### config.mk
export PLATFORM = asap7
export DESIGN_NAME = pwm_multi_core
export DESIGN_NICKNAME = d
export VERILOG_FILES = /design/src/rtl/pwm_multi_core.sv
export SDC_FILE = /design/constraint.sdc
export NUM_CORES = 1
export LEC_CHECK = 0
export ABC_AREA = 1
export ABC_CLOCK_PERIOD_IN_PS = 1115
export BUFFER_PORTS_ARGS = -buffer_cell BUFx3_ASAP7_75t_R
export CAP_MARGIN = 25
export CELL_PAD_IN_SITES_DETAIL_PLACEMENT = 0
export CELL_PAD_IN_SITES_GLOBAL_PLACEMENT = 2
export CORE_MARGIN = 2
export CORE_UTILIZATION = 41
export CORNER = BC
export CTS_CLUSTER_DIAMETER = 20
export DETAILED_ROUTE_END_ITERATION = 8
export PLACE_DENSITY = 0.89
export RECOVER_POWER = 50
export SLEW_MARGIN = 5
export SYNTH_ARGS = -nofsm -noshare
export SYNTH_HDL_FRONTEND = slang
export SYNTH_SLANG_ARGS = --single-unit
export TNS_END_PERCENT = 100
### constraint.sdc
# times in ps, capacitances in fF
create_clock -name clk -period 1115 [get_ports clk]
set_clock_uncertainty 20 [all_clocks]
set_input_delay 167.25 -clock clk [delete_from_list [all_inputs] [get_ports clk]]
set_output_delay 167.25 -clock clk [all_outputs]
set_load 5 [all_outputs]
### src/rtl/pwm_multi_core.sv
// ---------------------------------------------------------------------------
// pwm_multi_core
//
// Multi-channel PWM generator. All N_CH channels share one programmable
// period counter. Each channel has its own duty (in clk ticks). Edge-aligned
// or centred output is selectable at run time. New configuration is captured
// into a shadow register set and moved to the active set only at a period
// boundary (or at once while idle), so an output never glitches mid-period.
//
// Optional feature: define PWM_POLARITY_EN to add a per-channel output
// polarity (pol_in). The polarity travels through the shadow with the rest of
// the configuration and also sets each channel's idle level.
//
// Ports:
//   clk          system clock
//   rst          synchronous reset, active-high
//   en           run enable; 0 holds the counter at 0 with outputs idle
//   cfg_load     one-cycle strobe capturing period_in/duty_in/mode_in
//   period_in    requested period in ticks (must be >= 2)
//   duty_in      packed per-channel duty, channel i at [i*CNT_W +: CNT_W]
//   mode_in      0 = edge-aligned, 1 = centred
//   pol_in       (PWM_POLARITY_EN only) per-channel output inversion
//   pwm_out      registered PWM outputs, aligned with count_out
//   count_out    current counter value
//   period_tick  one-cycle pulse in the cycle the counter shows 0 after a wrap
//   pending      shadow holds configuration not yet applied
//   cfg_err      one-cycle pulse: cfg_load rejected (period_in < 2)
// ---------------------------------------------------------------------------
module pwm_multi_core #(
  parameter int N_CH       = 4,
  parameter int CNT_W      = 16,
  parameter int RST_PERIOD = 1000
) (
  input  logic                   clk,
  input  logic                   rst,
  input  logic                   en,
  input  logic                   cfg_load,
  input  logic [CNT_W-1:0]       period_in,
  input  logic [N_CH*CNT_W-1:0]  duty_in,
  input  logic                   mode_in,
`ifdef PWM_POLARITY_EN
  input  logic [N_CH-1:0]        pol_in,
`endif
  output logic [N_CH-1:0]        pwm_out,
  output logic [CNT_W-1:0]       count_out,
  output logic                   period_tick,
  output logic                   pending,
  output logic                   cfg_err
);

  typedef enum logic {
    MODE_EDGE    = 1'b0,
    MODE_CENTRED = 1'b1
  } mode_t;

  localparam logic [CNT_W-1:0] RST_P = CNT_W'(RST_PERIOD);

  logic [CNT_W-1:0]      count;
  logic [CNT_W-1:0]      act_period, sh_period;
  logic [N_CH*CNT_W-1:0] act_duty,   sh_duty;
  mode_t                 act_mode,   sh_mode;

  logic                  wrap;
  logic                  transfer;
  logic                  load_ok;
  logic [CNT_W-1:0]      count_nxt;
  logic [CNT_W-1:0]      nxt_period;
  logic [N_CH*CNT_W-1:0] nxt_duty;
  mode_t                 nxt_mode;
  logic [N_CH-1:0]       nxt_pol;
  logic [N_CH-1:0]       raw;
  logic [N_CH-1:0]       pwm_nxt;

`ifdef PWM_POLARITY_EN
  logic [N_CH-1:0]       act_pol, sh_pol;
`endif

  assign wrap      = en && (count == act_period - CNT_W'(1));
  assign load_ok   = cfg_load && (period_in >= CNT_W'(2));
  // While idle a pending config is applied straight away; while running
  // only at the wrap, so the new values govern count 0 onward.
  assign transfer  = pending && (!en || wrap);
  assign count_nxt = (!en || wrap) ? '0 : count + CNT_W'(1);

  // The output register is computed from the next count and the config that
  // will be active for it, which keeps pwm_out aligned with count_out.
  assign nxt_period = transfer ? sh_period : act_period;
  assign nxt_duty   = transfer ? sh_duty   : act_duty;
  assign nxt_mode   = transfer ? sh_mode   : act_mode;

`ifdef PWM_POLARITY_EN
  assign nxt_pol    = transfer ? sh_pol : act_pol;
`else
  assign nxt_pol    = '0;
`endif

  for (genvar i = 0; i < N_CH; i++) begin : g_ch
    logic [CNT_W-1:0] duty_i;
    logic [CNT_W-1:0] d_eff;
    logic [CNT_W-1:0] s_off;

    assign duty_i = nxt_duty[i*CNT_W +: CNT_W];
    // Clamping to P makes D>=P a solid 1 across the wrap.
    assign d_eff  = (duty_i > nxt_period) ? nxt_period : duty_i;
    // d_eff <= P, so neither the subtraction nor s_off + d_eff overflows.
    assign s_off  = (nxt_period - d_eff) >> 1;
    assign raw[i] = (nxt_mode == MODE_CENTRED)
                    ? ((count_nxt >= s_off) && (count_nxt < s_off + d_eff))
                    : (count_nxt < d_eff);
  end

  assign pwm_nxt = en ? (raw ^ nxt_pol) : nxt_pol;

  always_ff @(posedge clk) begin
    if (rst) begin
      count       <= '0;
      pwm_out     <= '0;
      period_tick <= 1'b0;
      cfg_err     <= 1'b0;
    end else begin
      count       <= count_nxt;
      pwm_out     <= pwm_nxt;
      period_tick <= wrap;
      cfg_err     <= cfg_load && !load_ok;
    end
  end

  // Active config is updated before the shadow is overwritten, so a load
  // that coincides with a wrap leaves the older pending config to transfer
  // now and the new one pending until the following wrap.
  always_ff @(posedge clk) begin
    if (rst) begin
      act_period <= RST_P;
      act_duty   <= '0;
      act_mode   <= MODE_EDGE;
      sh_period  <= RST_P;
      sh_duty    <= '0;
      sh_mode    <= MODE_EDGE;
      pending    <= 1'b0;
    end else begin
      if (transfer) begin
        act_period <= sh_period;
        act_duty   <= sh_duty;
        act_mode   <= sh_mode;
      end
      if (load_ok) begin
        sh_period <= period_in;
        sh_duty   <= duty_in;
        sh_mode   <= mode_t'(mode_in);
        pending   <= 1'b1;
      end else if (transfer) begin
        pending   <= 1'b0;
      end
    end
  end

`ifdef PWM_POLARITY_EN
  always_ff @(posedge clk) begin
    if (rst) begin
      act_pol <= '0;
      sh_pol  <= '0;
    end else begin
      if (transfer) act_pol <= sh_pol;
      if (load_ok)  sh_pol  <= pol_in;
    end
  end
`endif

  assign count_out = count;

endmodule

# ---- Word level (Yosys, flattened, before mapping)
# Cells that the tools add are included.
dict set report classes {
  n_reduce_logical 13
  eq_ne 1
  n_addsub 10
  order_cmp 17
  n_bitwise 1
  mux 14
}
# cell count
set ops {}
lappend ops {{16-bit < comparator} 8}
lappend ops {{16-bit 2-to-1 mux} 6}
lappend ops {{15-bit by 16-bit adder with 16-bit output} 4}
lappend ops {{16-bit by 15-bit greater-or-equal comparator with 1-bit output} 4}
lappend ops {{16-bit > comparator} 4}
lappend ops {{64-bit 2-to-1 mux} 1}
lappend ops {{16-bit subtractor} 4}
lappend ops {{16-bit by 1-bit adder with 16-bit output, second input constant} 1}
lappend ops {{16-bit equality test} 1}
lappend ops {{16-bit by 2-bit greater-or-equal comparator with 1-bit output, second input constant} 1}
lappend ops {{16-bit by 1-bit subtractor with 16-bit output, second input constant} 1}
lappend ops {{1-bit logical AND} 8}
lappend ops {{1-bit 2-to-1 mux} 7}
lappend ops {{1-bit zero test} 2}
lappend ops {{2-bit nonzero test} 1}
lappend ops {{2-bit OR reduction} 1}
lappend ops {{1-bit logical OR} 1}
lappend ops {{1-bit NOT} 1}
dict set report word_totals {
  register_bits 185
  wordCells 67
}

# ---- Logic depth before layout (Yosys ltp)
# Gate-level depths: netlist of run 1.
dict set report depth {
  depth_word 13
  ltp_mapped 53
}

# ---- Worst setup path before layout of run 1
# OpenSTA, ideal clock, no wires.
dict set report synth_path {
  path_kind {input to register}
  start {input en}
  end {register pwm_out[3]}
  path_buffers 6
  slack_ps 215.4
  arrival_ps 865.1
  cell_stages 46
  cell_sequence {OA21x2 -> NAND3x1 -> NOR2x1 -> NAND3x1 -> NOR2x1 -> NAND2x1 -> OAI21x1 -> BUFx6f -> NAND2x2 -> BUFx12f -> BUFx12f -> NAND2x1 -> OA21x2 -> BUFx2 -> XOR2x2 -> NAND2x1 -> NOR2x1 -> NAND2x2 -> [... 10 more ...] -> AND2x2 -> NOR2x1 -> FAx1 -> INVx1 -> FAx1 -> AND2x2 -> OA211x2 -> OAI21x1 -> AOI21x1 -> OAI21x1 -> NOR2x1 -> NOR3x1 -> OAI21x1 -> AOI21x1 -> OAI21x1 -> AOI21x1 -> OAI21x1 -> AOI21x1}
}
dict set report synth_between {
  elab_chain_cells 11
  word_cells_on_any_way 19
}
# element line_no
set synth_lines {}
lappend synth_lines {{from (decl)} 36} ;# input logic en,
lappend synth_lines {{1-bit zero test / 1-bit logical AND (equally long branches)} {82, 83, 78}}
lappend synth_lines {{1-bit logical OR} {82, 83}}
lappend synth_lines {{1-bit logical AND} 82} ;# assign transfer = pending && (!en || wrap);
lappend synth_lines {{64-bit 2-to-1 mux / 16-bit 2-to-1 mux (equally long branches)} --}
lappend synth_lines {{16-bit > comparator} 104} ;# assign d_eff = (duty_i > nxt_period) ? nxt_period : duty_i;
lappend synth_lines {{16-bit 2-to-1 mux} 104}
lappend synth_lines {{16-bit subtractor} 106} ;# assign s_off = (nxt_period - d_eff) >> 1;
lappend synth_lines {{15-bit by 16-bit adder with 16-bit output} 108} ;# ? ((count_nxt >= s_off) && (count_nxt < s_off + d_eff))
lappend synth_lines {{16-bit < comparator} 108}
lappend synth_lines {{1-bit logical AND} 108}
lappend synth_lines {{1-bit 2-to-1 mux} 108}
lappend synth_lines {{to (signal assigned)} 122} ;# pwm_out <= pwm_nxt;
lappend synth_lines {{to (decl)} 44} ;# output logic [N_CH-1:0] pwm_out,
# Parallel ways exist; a longest one is shown, timed or not.
# A chain may end at the register's enable or synchronous reset.

# ---- Worst setup path in the final report of run 1
dict set report layout_path {
  start {register act_period[0]}
  end {register pwm_out[0]}
}
dict set report layout_between {
  elab_chain_cells 13
  word_cells_on_any_way 18
}
# element line_no
set layout_lines {}
lappend layout_lines {{from (decl)} 59} ;# logic [CNT_W-1:0] act_period, sh_period;
lappend layout_lines {{from (signal assigned)} 142} ;# act_period <= sh_period;
lappend layout_lines {{16-bit by 1-bit subtractor with 16-bit output} 78} ;# assign wrap = en && (count == act_period - CNT_W'(1));
lappend layout_lines {{16-bit equality test} 78}
lappend layout_lines {{1-bit logical AND} 78}
lappend layout_lines {{1-bit logical OR} {82, 83}}
lappend layout_lines {{1-bit logical AND} 82}
lappend layout_lines {{64-bit 2-to-1 mux / 16-bit 2-to-1 mux (equally long branches)} --}
lappend layout_lines {{16-bit > comparator} 104}
lappend layout_lines {{16-bit 2-to-1 mux} 104}
lappend layout_lines {{16-bit subtractor} 106}
lappend layout_lines {{15-bit by 16-bit adder with 16-bit output} 108}
lappend layout_lines {{16-bit < comparator} 108}
lappend layout_lines {{1-bit logical AND} 108}
lappend layout_lines {{1-bit 2-to-1 mux (*)} 108}
# Mark *: on every way between the ends. The rest lies on a longest branch, timed or not.

==> flow_metrics.tcl, run 1 <==
set metrics [dict create \
    status "finished with violations" \
    failed_checks "max-slew violations" \
    clk_pin_slew_ps 13 \
    die_w_um 36.4 \
    fin_crit_sh 0.916 \
    maxCapViolCount 0 \
    cts_buffer_depth 2 \
    arrival_ps 1052 \
    grt_pass1_wl_um 16800 \
    fmax_mhz 979 \
    cts.sinks 185 \
    slew_violations 66 \
    design_area_um2 446 \
    hp-class "reg -> reg" \
    postCtsSetupRepairBufs 0 \
    p_leak_nw 287 \
    cts_hold_buf 0 \
    ys_warn_count 1 \
    initial_utilization 0.414 \
    grt_max_degree 96 \
    synth_cells 4020 \
    fin_nets 4114 \
    drive_above_1_share 0.192 \
    post-synth-top-area-fraction 0.132 \
    setup_slack_ps 93.2 \
    power_mw 2.24 \
    synth_commonest_cells "NAND2x1 (648), INVx1 (561), NOR2x1 (515)" \
    crit_top_cell "NAND2x1" \
    rows 119 \
    viasPerCell 7.55 \
    ir_worst_vdd_uv 2430 \
    die-area_mm2 0.00132 \
    htreeDepth 4 \
    cts-resized-gates 0 \
    cellPowerDensity_mw_per_mm2 5020 \
    ys_types 48 \
    maxSlewHeadroom -0.133 \
    min_period_ps 1022 \
    worst_setup_path_start_kind "register" \
    placed_cell_area_um2 437 \
    dr.first_iter.drc_count 589 \
    grt_overflow 0 \
    cts_root_buf "BUFx8" \
    avgSynthCellArea_um2 0.107 \
    crit_type "reg -> reg" \
    ant_nets 0 \
    critPathRequiredTime_ps 1145 \
    ys_top_cells_by_area "NAND2x1 (13%), DFFHQNx1 (13%), OAI21x1 (12%), AOI21x1 (11%), NOR2x1 (10%)" \
    drt-total-wl_um 11300 \
    n_antenna_cell 0 \
    synth-main-ff-cell "DFFHQNx1" \
    area_growth_syn_to_layout_pct 3.59 \
    tns_ps 0 \
    ys_seq_area_frac 0.125 \
    io_pins 108 \
    first_pass_iters 4 \
    cts_tree "built" \
    die_h_um 36.4 \
    grt_pass1_vias 28301 \
    slowest_delay_ps 61 \
    async_flop_share 0 \
    gp_congestion 0.603 \
    wire_per_inst_um 2.60 \
    gr-usage-all-layers 0.101 \
    report.final.setup_viol 0 \
    insertion_delay_ps 78 \
    worst_setup_path_end_kind "register" \
    cts_made_buffers 17 \
    route.detailed.drc 0 \
    vias 32734 \
    worst_pin_slew_ps 362 \
    syn_area_um2 430 \
    yosysTopAreaCell "NAND2x1" \
    worst_path_max_delay_cell "DFFHQNx1" \
    synth_fp_nets 4110 \
    cp_max_fo 35 \
    rsz0062_at_grt "no" \
    core_region_area_mm2 0.00104 \
    dp_hpwl_um 9530 \
    ys_ff_latch 185 \
    pre_cts_ws_ps 110 \
    port_buffers 107 \
    yosysMostFrequentCell "NAND2x1" \
    hold_viol 0 \
]
## logic make-up after synthesis
kind of cell,Yosys count,synth area share
simple gates,1673,0.389
compound gates,1223,0.323
buf+inv,761,0.0975
flops,185,0.125
xor+xnor,149,0.0556
fa+ha+maj,29,0.00969
## critical path: cells and delay by family (launching register included)
family                    cells  cell delay, ps
and+or+nand+nor              27             581
buffers and inverters         7             129
AOI/OAI and AO/OA             7             119
DFF                           1              60
xor gates and xnor gates      1              37
## cells in the final DEF, fill, tap and decap left out, types with 3 or more instances in the layout
cell / netlist / routed
AOI22x1: 25 / 25
OAI22x1: 12 / 12
NAND2x1: 648 / 650
OR3x1: 12 / 12
INVx4: 3 / 3
AOI21x1: 389 / 389
BUFx3: 21 / 111
DFFHQNx1: 185 / 185
AO22x1: 14 / 14
NOR2x1: 515 / 516
AND2x2: 139 / 139
MAJx2: 24 / 24
AND4x1: 3 / 3
FAx1: 5 / 5
INVx1: 561 / 561
BUFx16f: 0 / 17
NAND2x2: 48 / 46
OR2x2: 10 / 10
AOI211x1: 5 / 5
OR4x1: 7 / 7
NOR2x2: 34 / 33
INVx2: 36 / 36
NOR3x1: 55 / 55
OA211x2: 53 / 53
AOI221x1: 3 / 3
OAI21x1: 455 / 455
BUFx2: 103 / 27
OA21x2: 98 / 98
BUFx6f: 16 / 4
INVx5: 1 / 3
NAND3x1: 159 / 159
AND3x1: 34 / 34
XNOR2x2: 27 / 27
AO21x1: 151 / 151
AO32x1: 9 / 9
AO221x1: 7 / 7
AND5x1: 4 / 4
XOR2x2: 121 / 121
## per-stage QoR
stage,util,hold WS [ps],cells
2_1_floorplan,-,25.6,4020
3_3_place_gp,0.420,27.5,4301
3_5_place_dp,0.421,28.5,4302
4_1_cts,0.429,28.7,4334
5_1_grt,0.429,30.5,4335
6_report,0.429,28.5,4335
## path summary, 6_finish.rpt
check	start	end	slack (ps)	depth (start not counted)
hold / removal	sh_period[7]	sh_period[7]	28	2
setup / recovery	act_period[0]	pwm_out[0]	93	42
setup reg to reg	act_period[0]	pwm_out[0]	93	42
hold reg to reg	sh_period[7]	sh_period[7]	28	2
## where the power goes
group / switching, mW / internal [mW]
Combinational: 1.09 / 0.567
Clock: 0.133 / 0.178
Sequential: 0.00963 / 0.265
Total: 1.23 / 1.01
## area by class of cell
cell class              count  area, um^2
fillers                  5682         593
multi-input cells        3074         334
flip-flops and latches    185        53.9
inverters                 602        27.1
repair buffers            144        12.8
well taps                 298        8.69
clock buffers              20        6.21
clock inverters            12        2.83
## registers in the layout, indices dropped and copies added, names as in the netlist
name         flops
act_duty        64
sh_duty         64
act_period      16
count_out       16
sh_period       16
pwm_out          4
act_mode         1
cfg_err          1
pending          1
period_tick      1
sh_mode          1
## routing by layer
layer  GRT usage  wire length [um]
M2         0.264              5020
M3         0.190              5140
M4        0.0284              1020
M5        0.0109               104
M6             0                 0
M7             0                 0
No activity file was read; power rests on OpenSTA's default activity.
==> inputs of run 2 (changes only) <==
--- a/config.mk
+++ b/config.mk
@@ -14,6 +14,7 @@
 export CORE_MARGIN = 2
 export CORE_UTILIZATION = 41
 export CORNER = BC
+export CTS_BUF_LIST = BUFx2_ASAP7_75t_R
 export CTS_CLUSTER_DIAMETER = 20
 export DETAILED_ROUTE_END_ITERATION = 8
 export PLACE_DENSITY = 0.89
==> run 2 against run 1 <==
  * The flow still finishes with violations (max-slew violations)
  * Die area stayed put
  * Core utilization is 0.46 points lower
  * Cell area is 1.1% lower
  * Sequential share of layout area is 0.13 points higher
  * Critical path type unchanged
  * Combinational power hardly changed
  * Critical path depth is 1 higher
==> flow_metrics.tcl, run 2 (same netlist as run 1, synthesis figures left out) <==
set metrics [dict create \
    status "finished with violations" \
    failed_checks "max-slew violations" \
    maxCapViolCount 0 \
    io_pins 108 \
    route.detailed.drc 0 \
    grt_pass1_vias 28269 \
    rows 119 \
    crit_top_cell "NAND2x1" \
    layout_common_cells "NAND2x1 (650), INVx1 (561), NOR2x1 (516)" \
    rsz0062_at_grt "no" \
    vias 32523 \
    fin_nets 4114 \
    hp-class "reg -> reg" \
    grt_pass1_wl_um 16700 \
    final_common_cell "NAND2x1" \
    first_pass_iters 4 \
    port_buffers 107 \
    gr-usage-all-layers 0.101 \
    dp_hpwl_um 9530 \
    initial_utilization 0.414 \
    reg2reg_to "pwm_out[3]" \
    die_h_um 36.4 \
    cts_root_buf "BUFx2" \
    die-area_mm2 0.00132 \
    worst_setup_path_start_kind "register" \
    cts_tree "built" \
    reg2regPathDepth 43 \
    reg_top3 "act_duty: 64 flops, sh_duty: 64 flops" \
    ant_nets 0 \
    clk_pin_slew_ps 44 \
    area_growth_syn_to_layout_pct 2.49 \
    design_area_um2 441 \
    cellPowerDensity_mw_per_mm2 4720 \
    fmax_mhz 982 \
    placedCellCount 4302 \
    ir_worst_vdd_uv 1480 \
    grt_overflow 0 \
    cts_made_buffers 17 \
    htreeDepth 4 \
    slowest_delay_ps 67 \
    wire_per_inst_um 2.60 \
    layoutNonFillerInstCount 4335 \
    gp_congestion 0.603 \
    fin_crit_sh 0.913 \
    cts_buffer_depth 2 \
    core_region_area_mm2 0.00104 \
    drt-total-wl_um 11300 \
    worst_pin_slew_ps 355 \
    cts.sinks 185 \
    maxSlewHeadroom -0.108 \
    die_w_um 36.4 \
    cp_max_fo 41 \
    dr.first_iter.drc_count 561 \
    worst_hold_startpoint "sh_period[7]" \
    fill_cells 5713 \
    viasPerCell 7.50 \
    placed_cell_area_um2 437 \
    worst_setup_path_end_kind "register" \
    n_antenna_cell 0 \
    critPathRequiredTime_ps 1163 \
    pre_cts_ws_ps 110 \
    worst_path_max_delay_cell "DFFHQNx1" \
    worstReg2RegStart "act_period[0]" \
    postCtsSetupRepairBufs 0 \
    cts-resized-gates 0 \
    hold_viol 0 \
    report.final.setup_viol 0 \
    arrival_ps 1066 \
    drive_above_1_share 0.192 \
    min_to "sh_period[7]" \
    insertion_delay_ps 77 \
    r2r_slack_ps 97 \
    slew_violations 58 \
    crit_type "reg -> reg" \
    p_leak_nw 282 \
    grt_max_degree 96 \
    holdPathStages 2 \
    setup_slack_ps 96.7 \
    cts_hold_buf 0 \
    min_period_ps 1018 \
    tns_ps 0 \
]
==> run 2: cell type report <==
type | count | area, um^2 | area share
Inverter | 602 | 27.1 | 0.0614
Clock inverter | 15 | 3.03 | 0.00687
Timing Repair Buffer | 144 | 12.8 | 0.0290
Sequential cell | 185 | 53.9 | 0.122
Clock buffer | 17 | 1.24 | 0.00281
Multi-Input combinational cell | 3074 | 334 | 0.758
Tap cell | 298 | 8.69 | 0.0197
==> run 2: per-stage QoR <==
step                hold slack, ps  total power [mW]  utilization
global route                  32.0              2.17        0.424
floorplan                     25.6              1.79            -
finish                        30.0              2.08        0.424
global placement              27.5              1.92        0.420
CTS                           30.0              2.08        0.425
detailed placement            28.5              1.93        0.421
==> run 2: how the worst max path moves through the flow <==
stage	start	endpoint	slack [ps]	depth (start not counted)
floorplan	en	pwm_out[3]	215	46
global placement	en	pwm_out[3]	116	41
detailed placement	en	pwm_out[3]	110	41
CTS	act_period[0]	pwm_out[3]	148	43
global route	act_period[0]	pwm_out[0]	58	41
finish	act_period[0]	pwm_out[3]	97	43
==> run 2: layer usage <==
metal	vias to the layer above	track usage	routed length, um	share of wire
M1	12998	-	-	-
M2	18033	0.263	5030	0.45
M5	0	0.0106	97	0.0086
M4	69	0.0296	1020	0.090
M7	-	0	0	0
M6	0	0	0	0
M3	1423	0.190	5130	0.46
==> run 2: where the power goes <==
group	total (mW)	leakage (nW)	switching, mW	internal [mW]
registers	0.273	29.7	0.00959	0.264
logic	1.65	250	1.09	0.567
clock network	0.154	2.29	0.116	0.0384
==> run 2: critical path: cells and delay by family, from the launching register on <==
family	cells	cell delay, ps
xor+xnor	2	71
flops	1	67
compound gates	14	170
buf+inv	5	141
simple gates	20	429
fa+ha+maj	2	85
